## src/rtl/mem_port_arbiter_pkg.sv

```systemverilog
// Shared encodings for the memory port arbiter: FSM states and port owner polarity.
// Owner values match the address mux select (0 = fetch PC, 1 = data address).
package mem_port_arbiter_pkg;

  typedef enum logic [1:0] {
    IDLE   = 2'd0,
    ACCESS = 2'd1,
    DONE   = 2'd2
  } state_t;

  localparam logic OWN_IF = 1'b0;
  localparam logic OWN_D  = 1'b1;

endpackage

```

## src/rtl/mem_port_arbiter_latency_counter.sv

```systemverilog
// Loadable down-counter with zero flag, used to time the memory access latency.
module arb_latency_counter #(
  parameter int unsigned W = 2
) (
  input  logic         clk,
  input  logic         rst_n,
  input  logic         load,
  input  logic [W-1:0] load_val,
  input  logic         dec,
  output logic [W-1:0] cnt,
  output logic         zero
);

  always_ff @(posedge clk or negedge rst_n) begin
    if (!rst_n)
      cnt <= '0;
    else if (load)
      cnt <= load_val;
    else if (dec)
      cnt <= cnt - W'(1);
  end

  assign zero = (cnt == '0);

endmodule

```

## src/rtl/mem_port_arbiter.sv

```systemverilog
// Shared memory port sequencer/arbiter for the multicycle MIPS datapath.
// Define ARB_RR_EN for round-robin arbitration; default is fixed data priority.
module mem_port_arbiter
  import mem_port_arbiter_pkg::*;
#(
  parameter int unsigned N   = 32,
  parameter int unsigned LAT = 2
) (
  input  logic         clk,
  input  logic         rst_n,
  input  logic         if_req,
  output logic         if_done,
  input  logic         d_req,
  input  logic         d_we,
  input  logic [N-1:0] d_wdata,
  output logic         d_done,
  output logic         addr_sel,
  output logic         ram_en,
  output logic         ram_we,
  output logic [N-1:0] ram_wdata,
  input  logic [N-1:0] ram_rdata,
  output logic [N-1:0] rdata,
  output logic         busy
);

  localparam int unsigned CW = $clog2(LAT + 1);
  localparam logic [CW-1:0] CNT_INIT = CW'(LAT - 1);

  state_t        state, state_n;
  logic          req_any;
  logic          grant_d;
  logic          we_l;
  logic          cnt_load, cnt_dec, cnt_zero;
  logic [CW-1:0] cnt;

  assign req_any = if_req | d_req;

`ifdef ARB_RR_EN
  logic rr_last;

  // On a tie the side that did not own the port last time wins.
  always_comb begin
    if (if_req && d_req)
      grant_d = (rr_last == OWN_IF);
    else
      grant_d = d_req;
  end

  always_ff @(posedge clk or negedge rst_n) begin
    if (!rst_n)
      rr_last <= OWN_IF;
    else if (state == IDLE && req_any)
      rr_last <= grant_d;
  end
`else
  assign grant_d = d_req;
`endif

  arb_latency_counter #(
    .W(CW)
  ) u_cnt (
    .clk     (clk),
    .rst_n   (rst_n),
    .load    (cnt_load),
    .load_val(CNT_INIT),
    .dec     (cnt_dec),
    .cnt     (cnt),
    .zero    (cnt_zero)
  );

  always_ff @(posedge clk or negedge rst_n) begin
    if (!rst_n)
      state <= IDLE;
    else
      state <= state_n;
  end

  // Memory strobes are decoded from state so an async reset drops them at once.
  always_comb begin
    state_n  = state;
    cnt_load = 1'b0;
    cnt_dec  = 1'b0;
    ram_en   = 1'b0;
    ram_we   = 1'b0;
    if_done  = 1'b0;
    d_done   = 1'b0;
    busy     = 1'b1;
    case (state)
      IDLE: begin
        busy = 1'b0;
        if (req_any) begin
          state_n  = ACCESS;
          cnt_load = 1'b1;
        end
      end
      ACCESS: begin
        ram_en = 1'b1;
        ram_we = (addr_sel == OWN_D) && we_l;
        if (cnt_zero)
          state_n = DONE;
        else
          cnt_dec = 1'b1;
      end
      DONE: begin
        if_done = (addr_sel == OWN_IF);
        d_done  = (addr_sel == OWN_D);
        state_n = IDLE;
      end
      default: begin
        busy    = 1'b0;
        state_n = IDLE;
      end
    endcase
  end

  always_ff @(posedge clk or negedge rst_n) begin
    if (!rst_n) begin
      addr_sel  <= OWN_IF;
      we_l      <= 1'b0;
      ram_wdata <= '0;
      rdata     <= '0;
    end else begin
      if (state == IDLE && req_any) begin
        addr_sel <= grant_d;
        if (grant_d == OWN_D) begin
          we_l      <= d_we;
          ram_wdata <= d_wdata;
        end
      end
      if (state == ACCESS && cnt_zero && !((addr_sel == OWN_D) && we_l))
        rdata <= ram_rdata;
    end
  end

endmodule

```

## config.mk

```make
export PLATFORM = asap7
export DESIGN_NAME = mem_port_arbiter
export DESIGN_NICKNAME = d
export VERILOG_FILES = /design/src/rtl/mem_port_arbiter_pkg.sv /design/src/rtl/mem_port_arbiter_latency_counter.sv /design/src/rtl/mem_port_arbiter.sv
export SDC_FILE = /design/constraint.sdc
export NUM_CORES = 1
export LEC_CHECK = 0
export BUFFER_PORTS_ARGS = -buffer_cell BUFx3_ASAP7_75t_R
export CAP_MARGIN = 20
export CORE_ASPECT_RATIO = 0.9
export CORE_MARGIN = 2
export CORE_UTILIZATION = 54
export CORNER = TC
export CTS_CLUSTER_DIAMETER = 8
export DETAILED_ROUTE_END_ITERATION = 6
export HOLD_SLACK_MARGIN = 10.0
export PLACE_DENSITY = 0.89
export SYNTH_ARGS = -nofsm -noshare
export SYNTH_HDL_FRONTEND = slang
export SYNTH_SLANG_ARGS = --single-unit
```

## constraint.sdc

```tcl
# times in ps, capacitances in fF
create_clock -name clk -period 490 [get_ports clk]
set_clock_uncertainty 5 [all_clocks]
set_input_delay 0 -clock clk [delete_from_list [all_inputs] [get_ports clk]]
set_output_delay 0 -clock clk [all_outputs]
set_load 1 [all_outputs]
```

# [Word-level counts from Yosys, hierarchy flattened]
# Index checks and enable logic that the tools add are counted.
[classes] eq_ne=4 mux=14 bitwise=2 reduce_logical=11 add_sub_neg=1
[ops] cell="$mux W1" count=9
[ops] cell="$mux W2" count=4
[ops] cell="$logic_and A1 B1 Y1" count=4
[ops] cell="$logic_not A2 Y1" count=2
[ops] cell="$ne A2 B2 Y1 const B" count=2
[ops] cell="$pmux W2 S2" count=1
[ops] cell="$reduce_and A2 Y1" count=2
[ops] cell="$eq A2 B1 Y1 const B" count=1
[ops] cell="$eq A2 B2 Y1 const B" count=1
[ops] cell="$reduce_bool A2 Y1" count=1
[ops] cell="$reduce_or A2 Y1" count=1
[ops] cell="$sub A2 B1 Y2 const B" count=1
[ops] cell="$logic_not A1 Y1" count=1
[ops] cell="$not A1 Y1" count=1
[ops] cell="$or A1 B1 Y1" count=1
[totals] inputBits=69 reg_bits=70 elab_cells=38

# [Logic depth before layout (Yosys ltp)]
# Gate-level depths: netlist of run 1.
[logic_depth] word_depth=5 mapped_depth=5 ltp_nobuf=3

# [Modules after synthesis]
# From an unflattened synthesis of run 1, not the netlist that was laid out.
[hier_totals] cells_unflattened=322 hier_area_um2=47.808
[modules_own_cells] module="mem_port_arbiter" cells_per_inst=309 instances=1 area_per_inst_um2=45.927 seq_area_each_um2=25.777
[modules_own_cells] module="arb_latency_counter" cells_per_inst=13 instances=1 area_per_inst_um2=1.881 seq_area_each_um2=0.758

# [Least setup slack after synthesis of run 1]
# No wires, ideal clock.
[synth_path] kind="register to register" start="register u_cnt.cnt[0]" end="register rdata[10]" n_path_buf=1 required_time_ps=466.2 arrival_ps=197.0 stages_incl_launch_ff=5 setup_slack_ps=269.3 path_cell_list="DFFASRHQNx1 > AND2x4 > AND4x2 > BUFx6f > OA21x2"
[synth_via] elab_chain_cells=3
[synth_lines] element="from (decl)" line="mem_port_arbiter_latency_counter.sv:10" source="output logic [W-1:0] cnt,"
[synth_lines] element="from (signal assigned)" line="mem_port_arbiter_latency_counter.sv:18" source="cnt <= load_val;"
[synth_lines] element="from (signal assigned)" line="mem_port_arbiter_latency_counter.sv:20" source="cnt <= cnt - W'(1);"
[synth_lines] element="$logic_not A2 Y1" line="mem_port_arbiter_latency_counter.sv:23" source="assign zero = (cnt == '0);"
[synth_lines] element="$logic_and A1 B1 Y1 (2 in series)" line="mem_port_arbiter.sv:130" source="if (state == ACCESS && cnt_zero && !((addr_sel == OWN_D) && we_l))"
[synth_lines] element="to (signal assigned)" line="mem_port_arbiter.sv:131" source="rdata <= ram_rdata;"
[synth_lines] element="to (decl)" line="mem_port_arbiter.sv:22" source="output logic [N-1:0] rdata,"
# Every way passes these cells.
# A chain may end at the register's enable or synchronous reset.

# [Final worst setup path of run 1]
[layout_path] start="register state[0]" end="register ram_wdata[22]"
[layout_via] elab_chain_cells=3
[layout_lines] element="from (decl)" line="mem_port_arbiter.sv:29" source="state_t state, state_n;"
[layout_lines] element="from (signal assigned)" line="mem_port_arbiter.sv:75" source="state <= state_n;"
[layout_lines] element="$logic_not A2 Y1" line="mem_port_arbiter.sv:123" source="if (state == IDLE && req_any) begin"
[layout_lines] element="$logic_and A1 B1 Y1" line="mem_port_arbiter.sv:123"
[layout_lines] element="$reduce_and A2 Y1 (no source line)"
[layout_lines] element="to (signal assigned)" line="mem_port_arbiter.sv:127" source="ram_wdata <= d_wdata;"
[layout_lines] element="to (decl)" line="mem_port_arbiter.sv:20" source="output logic [N-1:0] ram_wdata,"
# Every way passes these cells.

==> qor.yml, run 1 <==
run_status:
  status: "complete, no violations"
pwr:
  power_uw: 1080
  internal-power_uw: 660
  switchingPower_uw: 419
  switching_share_pct: 38.9
  p_per_area_nw_per_um2: 13400
  seq_power_share_pct: 33.1
  p_leak_uw: 0.0597
  clock_power_share_pct: 10.7
  combPwrFrac_pct: 56.3
  peakVddDrop_v: 0.00562
die:
  die_h_um: 12.8
  coreArea_um2: 84.4
  num_rows: 32
  ios: 139
  die_w_um: 13.8
  start_util_pct: 55.6
  die_area_um2: 178
clocking:
  clock_latency_ps: 68
  cts_buffer_depth: 2
  cts_setup_buffers: 0
  cts_sinks: 70
  clk_pin_slew_ps: 39
  cts_tree: "done"
  htreeDepth: 3
  ctsRootBufferMaster: "BUFx2"
  numCtsBuffers: 9
sta:
  layout_min_cycle_time_ps: 388
  finalSetupTns_ps: 0
  slew_violations: 0
  post-route-period-util_pct: 79.2
  tightest_slew_ps: 216
  rsz0062_at_grt: "no"
  max-slew-margin-rel_pct: 32.5
  fmax_ghz: 2.58
  setup_slack_ps: 102
  setup_violations: 0
  hold_viol: 0
critical_path:
  setup.worst_path.class: "reg -> reg"
  crit_buf_inv: 2
  setup.worst_path.start_class: "register"
  cp_cell_sequence: "BUFx3 > AND3x4 > NOR2x1 > AO21x1 > BUFx2"
  slowest_delay_ps: 104
  crit_fanout: 67
  end_kind: "register"
  cp.required_ps: 556
  crit_slowest_cell: "DFFASRHQNx1"
  critical-path-top-delay-family: "simple AND/OR/NAND/NOR gates"
  crit_arrival_ps: 454
drt:
  dr_wl_m4_um: 299
  vias: 5686
  drtAntennaViolNets: 0
  drcViolationCount: 0
  wl_m2_um: 497
  vias_per_cell: 6.95
  wl_per_cell_um: 2.59
  routed_wl_um: 2120
  initialDrtViolationCount: 207
  firstDrtPassIters: 4
  route.m3.wl_um: 1080
finish:
  layout.nets: 818
  drive_gt1_share_pct: 57.6
  area_growth_pct: 72.0
  diodes: 0
  nFillCells: 175
yosys:
  synthesis.area_um2: 46.9
  ys.flop_type: "DFFASRHQNx1"
  synth_top_area_share_pct: 56.5
  synth_top_cells_by_count: "DFFASRHQNx1, INVx1, NOR2x1"
  syn_inst: 315
  synth.area.top_cells: "DFFASRHQNx1, OR5x1, OA21x2"
  ys_seq_area_share_pct: 56.5
  yosysMostFrequentCell: "DFFASRHQNx1"
  yosysUniqueCellTypes: 23
  yosysWarnings: 1
  synthArstFlopShare_pct: 100
  avgSynthCellArea_um2: 0.149
  ys_seq_elements: 70
  synth_area_leader_cell: "DFFASRHQNx1"
global_routing:
  grt_max_degree: 71
  grt_usage_pct: 9.77
  grt_pass1_vias: 4231
  grt_first_pass_wirelength_um: 2210
  overflow: 0
placement:
  portBuffers: 138
  dp_hpwl_um: 902
  place_congestion: 0.551
  preCtsSetupSlack_ps: 177
min_path:
  hold_path.class: "in -> reg"
run:
  cap_violations: 0
## power by group through the flow
stage,clock [uW],combinational [uW],sequential [uW]
global placement,0,469,350
floorplan,0,341,340
global route,118,625,359
detailed placement,0,477,351
CTS,108,543,345
finish,115,607,357
## per-stage QoR
step	instance area [um2]	cells	util (%)	hold WS, ps
floorplan	50.0	384	-	-26.2
global placement	61.6	563	73.0	18.2
detailed placement	61.6	563	73.0	18.5
CTS	71.9	697	85.2	-20.7
global route	80.7	818	95.6	4.53
finish	80.7	818	95.6	7.63
## final cells by class
class	instances	area [um2]	share of cell area, %
Sequential cell	70	26.5	32.9
Tie cell	70	3.06	3.79
Clock buffer	12	1.24	1.54
Inverter	69	3.03	3.76
Timing Repair Buffer	378	29.7	36.8
Clock inverter	4	0.321	0.397
Multi-Input combinational cell	151	15.0	18.6
Tap cell	64	1.87	2.31
## sequential cells by signal, indices dropped and copies added, names as in the netlist
signal / cells
we_l: 1
state: 2
ram_wdata: 32
u_cnt.cnt: 2
rdata: 32
addr_sel: 1
## cell families after synthesis
family | share of synthesized area (%)
compound gates | 14.3
other cells | 0.0932
xor+xnor | 0.342
buf+inv | 11.4
simple gates | 17.3
flops | 56.5
## path summary, 6_finish.rpt
check                                       from                   endpoint  slack (ps)  depth (start not counted)
min in group asynchronous                  rst_n   ram_wdata[7]$_DFFE_PN0P_           9                          7
hold reg to reg            rdata[18]$_DFFE_PN0P_      rdata[18]$_DFFE_PN0P_          67                          2
setup reg to reg            state[0]$_DFFE_PN0P_  ram_wdata[22]$_DFFE_PN0P_         102                          5
max in group asynchronous                  rst_n       rdata[2]$_DFFE_PN0P_         398                          7
setup / recovery            state[0]$_DFFE_PN0P_  ram_wdata[22]$_DFFE_PN0P_         102                          5
hold / removal                        d_wdata[3]   ram_wdata[3]$_DFFE_PN0P_           8                          6
## layout by cell type, fill, tap and decap left out, types with 4 or more instances in the layout
cell type | Yosys | layout
NOR2x1 | 36 | 36
TIEHIx1 | 1 | 70
BUFx2 | 10 | 247
AND3x1 | 4 | 4
OA21x2 | 33 | 33
DFFASRHQNx1 | 70 | 70
BUFx3 | 6 | 139
AO21x1 | 35 | 35
INVx1 | 68 | 68
OR5x1 | 32 | 32
## worst min-delay path: cells and delay by family
| family | cells | cell delay (ps) |
|---|---|---|
| AOI/OAI and AO/OA | 1 | 19 |
| buffers and inverters | 5 | 83 |
## repair_timing
action	CTS	global route
endpoints found under the hold margin	139	68
setup endpoints to repair	0	0
hold buffers	118	121
## routing by layer
metal | global-route usage (%) | vias to the layer above | part of all wire [%]
M1 | - | 1827 | -
M2 | 16.8 | 2848 | 23
M3 | 21.1 | 829 | 51
M4 | 3.07 | 180 | 14
M5 | 6.83 | 2 | 11
M6 | 0 | 0 | 0
M7 | 0 | - | 0
Note: power is estimated with default switching activity, not from simulation.
==> run 2, diff against run 1 <==
--- a/config.mk
+++ b/config.mk
@@ -9,12 +9,12 @@
 export CAP_MARGIN = 20
 export CORE_ASPECT_RATIO = 0.9
 export CORE_MARGIN = 2
-export CORE_UTILIZATION = 54
+export CORE_UTILIZATION = 46
 export CORNER = TC
 export CTS_CLUSTER_DIAMETER = 8
 export DETAILED_ROUTE_END_ITERATION = 6
 export HOLD_SLACK_MARGIN = 10.0
-export PLACE_DENSITY = 0.89
+export PLACE_DENSITY = 0.81
 export SYNTH_ARGS = -nofsm -noshare
 export SYNTH_HDL_FRONTEND = slang
 export SYNTH_SLANG_ARGS = --single-unit
==> constraint.sdc (replaced) <==
# times in ps, capacitances in fF
create_clock -name clk -period 315 [get_ports clk]
set_clock_uncertainty 5 [all_clocks]
set_input_delay 0 -clock clk [delete_from_list [all_inputs] [get_ports clk]]
set_output_delay 0 -clock clk [all_outputs]
set_load 1 [all_outputs]
==> run 2 against run 1 <==
  * Sequential share of layout area did not move
  * Largest power group unchanged
  * Sequential cell count did not move
  * Via count fell by 14%
  * Global-route usage fell by 1.5 points
  * Utilization fell by 13 points
  * Critical endpoint is now d_done
  * Hold slack improved by 5.7 ps
  * Clock power rose by 25%
  * Sequential power rose by 51%
  * Worst setup slack got worse by 78 ps
  * Power rose by 48%
  * Wire length fell by 24%
  * Cell count rose by 0.37%
==> qor.yml, run 2 (synthesized netlist as in run 1, its figures left out) <==
global_routing:
  grt_usage_pct: 8.31  # -1.5 points
  grt_max_degree: 71  # unchanged
  overflow: 0  # unchanged
  grt_pass1_vias: 4195  # -0.85%
  grt_first_pass_wirelength_um: 2100  # -4.8%
die:
  die_h_um: 13.6  # +5.7%
  die_w_um: 14.6  # +5.9%
  num_rows: 34  # +6.3%
  ios: 139  # unchanged
  coreArea_um2: 97.2  # +15%
  start_util_pct: 48.3  # -7.3 points
  die_area_um2: 199  # +12%
critical_path:
  crit_slowest_cell: "DFFASRHQNx1"
  cp_cell_sequence: "INVx2 > AND3x1 > BUFx3"
  slowest_delay_ps: 90  # -14 ps
  crit_arrival_ps: 285  # -168 ps
  setup.worst_path.class: "reg -> out"
  crit_fanout: 36  # -46%
  cp.required_ps: 310  # -246 ps
  end_kind: "primary output"
  setup.worst_path.start_class: "register"
clocking:
  cts_tree: "done"
  cts_sinks: 70  # unchanged
  clk_pin_slew_ps: 34  # -4 ps
  ctsHoldBuffers: 118  # unchanged
  ctsRootBufferMaster: "BUFx2"
  numCtsBuffers: 9  # unchanged
  cts_setup_buffers: 0  # unchanged
  clock_latency_ps: 64  # -5 ps
  htreeDepth: 3  # unchanged
  cts_buffer_depth: 2  # unchanged
pwr:
  power_uw: 1600  # +48%
  p_leak_uw: 0.0599  # +0.45%
  p_per_area_nw_per_um2: 19800  # +48%
  peakVddDrop_v: 0.00927  # +65%
placement:
  portBuffers: 138  # unchanged
  dp_hpwl_um: 937  # +4.0%
  place_congestion: 0.550  # about the same
finish:
  mostFrequentLayoutCell: "BUFx2"
  final_cell_mix: "BUFx2, BUFx3, DFFASRHQNx1, TIEHIx1, INVx1"
  diodes: 0  # unchanged
  area_growth_pct: 72.0  # unchanged
  layout.nets: 819  # +0.12%
  fin_util_pct: 83.1  # -13 points
  top_regs: "ram_wdata: 32 flops, rdata: 32 flops"
  nFillCells: 383  # +120%
  drive_gt1_share_pct: 57.5  # about the same
sta:
  layout_min_cycle_time_ps: 290
  slew_violations: 0  # unchanged
  fmax_ghz: 3.44
  setup_violations: 0  # unchanged
  hold_viol: 0  # unchanged
  rsz0062_at_grt: "no"
  post-route-period-util_pct: 92.2
  finalSetupTns_ps: 0  # unchanged
  tightest_slew_ps: 129  # -87.3 ps
  max-slew-margin-rel_pct: 59.8  # +27 points
drt:
  routed_wl_um: 1600  # -24%
  drcViolationCount: 0  # unchanged
  drtAntennaViolNets: 0  # unchanged
  wl_per_cell_um: 1.95  # -25%
  vias: 4888  # -14%
  vias_per_cell: 5.95  # -14%
  initialDrtViolationCount: 147  # -29%
  firstDrtPassIters: 4  # unchanged
run:
  cap_violations: 0  # unchanged
min_path:
  hold_path.class: "in -> reg"
run_status:
  status: "complete, no violations"
[run 2: cell types whose count changed in the layout (fill, tap and decap cells not counted), sizes merged]
cell | before | now
INV | 73 | 70
BUF | 390 | 392
[run 2: power by group]
group          switching (uW)  total, uW  internal [uW]
clock                    86.4        144           57.2
combinational             406        917            511
sequential               83.4        539            456
total                     575       1600           1020
[run 2: final cells by class]
cell class,count,area [um2],share of cell area (%)
repair buffers,379,29.9,37.0
flip-flops and latches,70,26.5,32.9
multi-input cells,151,15.0,18.6
tie cells,70,3.06,3.79
inverters,69,3.03,3.76
well taps,68,1.98,2.46
clock buffers,13,1.15,1.43
clock inverters,1,0.0729,0.0903
[run 2: worst max-delay path: cells and delay by family (launching register included)]
family	cells	cell delay [ps]
buffers and inverters	2	91
DFF	1	90
and+or+nand+nor	1	42
[run 2: through the flow]
step	cells	instance area (um2)	hold WS (ps)	worst slack (ps)
floorplan	384	50.0	-26.2	94.3
global placement	573	62.3	18.1	46.0
detailed placement	573	62.3	18.5	38.4
CTS	705	72.3	-20.1	26.3
global route	821	80.7	8.13	10.8
finish	821	80.7	13.4	24.6
[run 2: routing by layer]
layer | routed length, um | GRT usage, %
M7 | 0 | 0
M6 | 0 | 0
M5 | 133 | 5.42
M4 | 167 | 2.77
M3 | 860 | 17.4
M2 | 437 | 15.1
[run 2: worst paths after layout]
kind | start | to | slack [ps] | depth (start not counted)
max | state[1]$_DFFE_PN0P_ | d_done | 25 | 3
max reg2reg | state[0]$_DFFE_PN0P_ | rdata[27]$_DFFE_PN0P_ | 28 | 3
min in group asynchronous | rst_n | rdata[5]$_DFFE_PN0P_ | 16 | 6
min reg2reg | rdata[24]$_DFFE_PN0P_ | rdata[24]$_DFFE_PN0P_ | 66 | 2
min | d_wdata[10] | ram_wdata[10]$_DFFE_PN0P_ | 13 | 6
max in group asynchronous | rst_n | rdata[18]$_DFFE_PN0P_ | 243 | 6
==> run 3, diff against run 2 <==
--- a/config.mk
+++ b/config.mk
@@ -5,16 +5,17 @@
 export SDC_FILE = /design/constraint.sdc
 export NUM_CORES = 1
 export LEC_CHECK = 0
+export ABC_AREA = 1
 export BUFFER_PORTS_ARGS = -buffer_cell BUFx3_ASAP7_75t_R
 export CAP_MARGIN = 20
 export CORE_ASPECT_RATIO = 0.9
 export CORE_MARGIN = 2
-export CORE_UTILIZATION = 46
+export CORE_UTILIZATION = 45
 export CORNER = TC
 export CTS_CLUSTER_DIAMETER = 8
 export DETAILED_ROUTE_END_ITERATION = 6
 export HOLD_SLACK_MARGIN = 10.0
-export PLACE_DENSITY = 0.81
+export PLACE_DENSITY = 0.78
 export SYNTH_ARGS = -nofsm -noshare
 export SYNTH_HDL_FRONTEND = slang
 export SYNTH_SLANG_ARGS = --single-unit
==> run 3 against run 2 <==
  * Sequential cell count stayed put
  * Worst setup slack worse by 16 ps
  * Highest routed layer unchanged
  * Wire length down 1.6%
  * Critical path depth is 5 higher
  * Utilization decreased by 5.6 points
  * Synthesized area up 18%
  * Clock power rose by 33%
  * Global-route usage decreased by 1.0 points
==> qor.yml, run 3 <==
run_status:
  status: "complete, no violations"
sta:
  setup_violations: 0  # unchanged
  max-slew-margin-rel_pct: 59.2  # -0.59 points
  tightest_slew_ps: 131  # +1.90 ps
  hold_viol: 0  # unchanged
  fmax_ghz: 3.26  # -5.3%
  post-route-period-util_pct: 97.4  # +5.2 points
  layout_min_cycle_time_ps: 307  # +16.3 ps
  slew_violations: 0  # unchanged
  setup_slack_ps: 8.28  # -16.3 ps
min_path:
  hold_path.class: "in -> async"
drt:
  vias: 4866  # -0.45%
  vias_per_cell: 5.40  # -9.3%
  wl_per_cell_um: 1.75  # -10%
  firstDrtPassIters: 4  # unchanged
  routed_wl_um: 1570  # -1.6%
  initialDrtViolationCount: 96  # -35%
  drtAntennaViolNets: 0  # unchanged
  drcViolationCount: 0  # unchanged
global_routing:
  grt_first_pass_wirelength_um: 2130  # +1.5%
  grt_pass1_vias: 4223  # +0.67%
  grt_max_degree: 71  # unchanged
  grt_usage_pct: 7.31  # -1.0 points
  overflow: 0  # unchanged
clocking:
  cts_tree: "done"
  clk_pin_slew_ps: 24  # -10 ps
  htreeDepth: 3  # unchanged
  cts_sinks: 70  # unchanged
  cts_setup_buffers: 0  # unchanged
  numCtsBuffers: 9  # unchanged
  cts_resized: 0
  clock_latency_ps: 62  # -2 ps
  ctsRootBufferMaster: "BUFx4"
  cts_buffer_depth: 2  # unchanged
placement:
  preCtsSetupSlack_ps: 57.2  # +18.8 ps
  dp_hpwl_um: 941  # +0.45%
  portBuffers: 138  # unchanged
  place_congestion: 0.539  # -2.1%
die:
  num_rows: 38  # +12%
  ios: 139  # unchanged
  start_util_pct: 46.3  # -2.0 points
  die_h_um: 14.5  # +6.8%
  die_area_um2: 227  # +14%
  coreArea_um2: 119  # +23%
  die_w_um: 15.7  # +7.0%
critical_path:
  setup.worst_path.start_class: "register"
  r2r_start: "state[0]$_DFFE_PN0P_"
  reg2reg_depth: 8  # +5
  critical-path-top-delay-family: "buffers and inverters"
  slowest_delay_ps: 89  # about the same
  crit_buf_inv: 4  # +2
  cp.required_ps: 369  # +58 ps
  rrSetupSlack_ps: 8  # -20 ps
  setup.worst_path.class: "reg -> reg"
  crit_fanout: 32  # -11%
  crit_slowest_cell: "DFFASRHQNx1"
  rr_endpoint: "rdata[3]$_DFFE_PN0P_"
  cp_cell_sequence: "INVx2 > NAND2x1 > NOR2x2 > BUFx10 > NAND3x1 > BUFx2 > NAND2x2 > BUFx2"
  crit_arrival_ps: 360  # +75 ps
  cp_common_cell: "BUFx2"
  end_kind: "register"
finish:
  top_regs: "ram_wdata: 32 flops, rdata: 32 flops"
  mostFrequentLayoutCell: "BUFx2"
  multiInputGateArea_um2: 22.7  # +51%
  seqCellArea_um2: 26.5  # unchanged
  nFillCells: 487  # +27%
  drive_gt1_share_pct: 58.2  # +0.68 points
  area_growth_pct: 67.4
  fin_util_pct: 77.5  # -5.6 points
  diodes: 0  # unchanged
  layout.nets: 889  # +8.5%
  final_cell_mix: "BUFx2, BUFx3, DFFASRHQNx1, TIEHIx1, INVx1"
pwr:
  peakVddDrop_v: 0.00659  # -29%
  p_per_area_nw_per_um2: 20700  # +4.6%
  p_leak_uw: 0.0682  # +14%
yosys:
  yosysWarnings: 1  # unchanged
  synth_top_cells_by_count: "DFFASRHQNx1, INVx1, NOR2x1"
  synth_area_leader_cell: "DFFASRHQNx1"
  synth_top_area_share_pct: 48.1  # -8.4 points
  ys_seq_area_share_pct: 48.1  # -8.4 points
  synthesis.area_um2: 55.2  # +18%
  synth.area.top_cells: "DFFASRHQNx1, NAND2x2, OAI21x1"
  synthArstFlopShare_pct: 100  # unchanged
  syn_inst: 344  # +9.2%
  ys.flop_type: "DFFASRHQNx1"
  yosysMostFrequentCell: "DFFASRHQNx1"
  yosysUniqueCellTypes: 23  # unchanged
  ys_seq_elements: 70  # unchanged
  avgSynthCellArea_um2: 0.160  # +7.6%
run:
  cap_violations: 0  # unchanged
-- run 3: cell types whose count changed in the layout (fill, tap and decap cells not counted), moves of 4 or more --
cell,change
OAI21x1,+34
OA21x2,-33
OR5x1,-32
NAND2x2,+30
BUFx2,+27
NAND3x1,+22
NAND3x2,+10
BUFx4,+9
BUFx3,-5
NAND2x1,+4
-- run 3: worst min-delay path: stages --
cell and delay [ps]:
BUFx2 13, BUFx2 16, BUFx2 16, BUFx3 14
BUFx2 16, BUFx8 36
-- run 3: kinds of logic (layout without fill, tap and decap cells) --
family	after synthesis	in the layout	synth area share, %
buf+inv	91	503	10.7
simple gates	111	111	27.7
compound gates	70	70	13.1
xor+xnor	1	1	0.291
other cells	1	70	0.0793
flops	70	70	48.1
-- run 3: final cells by class --
type                            count  share of cell area (%)
Tap cell                           76                    2.40
Sequential cell                    70                    28.7
Clock buffer                       12                    1.63
Multi-Input combinational cell    182                    24.6
Timing Repair Buffer              416                    35.6
Tie cell                           70                    3.32
Inverter                           71                    3.41
Clock inverter                      4                   0.347
-- run 3: repair_timing --
action,CTS,global route
setup endpoints to repair,0,0
hold endpoints to repair,139,132
hold buffers,127,145
-- run 3: stage by stage --
step / instance area, um2 / setup TNS (ps) / hold WS [ps] / instances / power, uW
2_1_floorplan: 58.2 / 0 / -26.2 / 413 / 1250
3_3_place_gp: 70.6 / 0 / 18.4 / 613 / 1470
3_5_place_dp: 70.6 / 0 / 18.5 / 613 / 1480
4_1_cts: 81.7 / 0 / -47.5 / 756 / 1790
5_1_grt: 92.3 / -0.672 / 10.3 / 901 / 1990
6_report: 92.3 / 0 / 9.50 / 901 / 1910
-- run 3: worst max-delay path by stage --
stage / start / to / slack [ps] / cells past startpoint
after global routing: state[0]$_DFFE_PN0P_ / rdata[6]$_DFFE_PN0P_ / -0.7 / 8
after global placement: state[0]$_DFFE_PN0P_ / ram_wdata[22]$_DFFE_PN0P_ / 64 / 5
after CTS: state[0]$_DFFE_PN0P_ / rdata[9]$_DFFE_PN0P_ / 35 / 8
final: state[0]$_DFFE_PN0P_ / rdata[3]$_DFFE_PN0P_ / 8 / 8
after floorplan: state[0]$_DFFE_PN0P_ / rdata[10]$_DFFE_PN0P_ / 84 / 5
after detailed placement: state[0]$_DFFE_PN0P_ / ram_wdata[15]$_DFFE_PN0P_ / 57 / 5
-- run 3: per-layer routing --
metal  routed length (um)  vias to the layer above  GRT usage (%)
M4                    138                       98           2.79
M6                      0                        0              0
M5                    115                        0           3.72
M2                    495                     2549           13.7
M3                    825                      298           15.5
M1                      -                     1921              -
M7                      0                        -              0
-- run 3: power by group --
part / internal [uW] / total [uW] / switching, uW / leakage [uW]
Combinational: 594 / 1200 / 602 / 0.0539
Clock: 93.9 / 192 / 97.8 / 0.00229
Sequential: 446 / 526 / 79.8 / 0.0120
Total: 1130 / 1910 / 779 / 0.0682
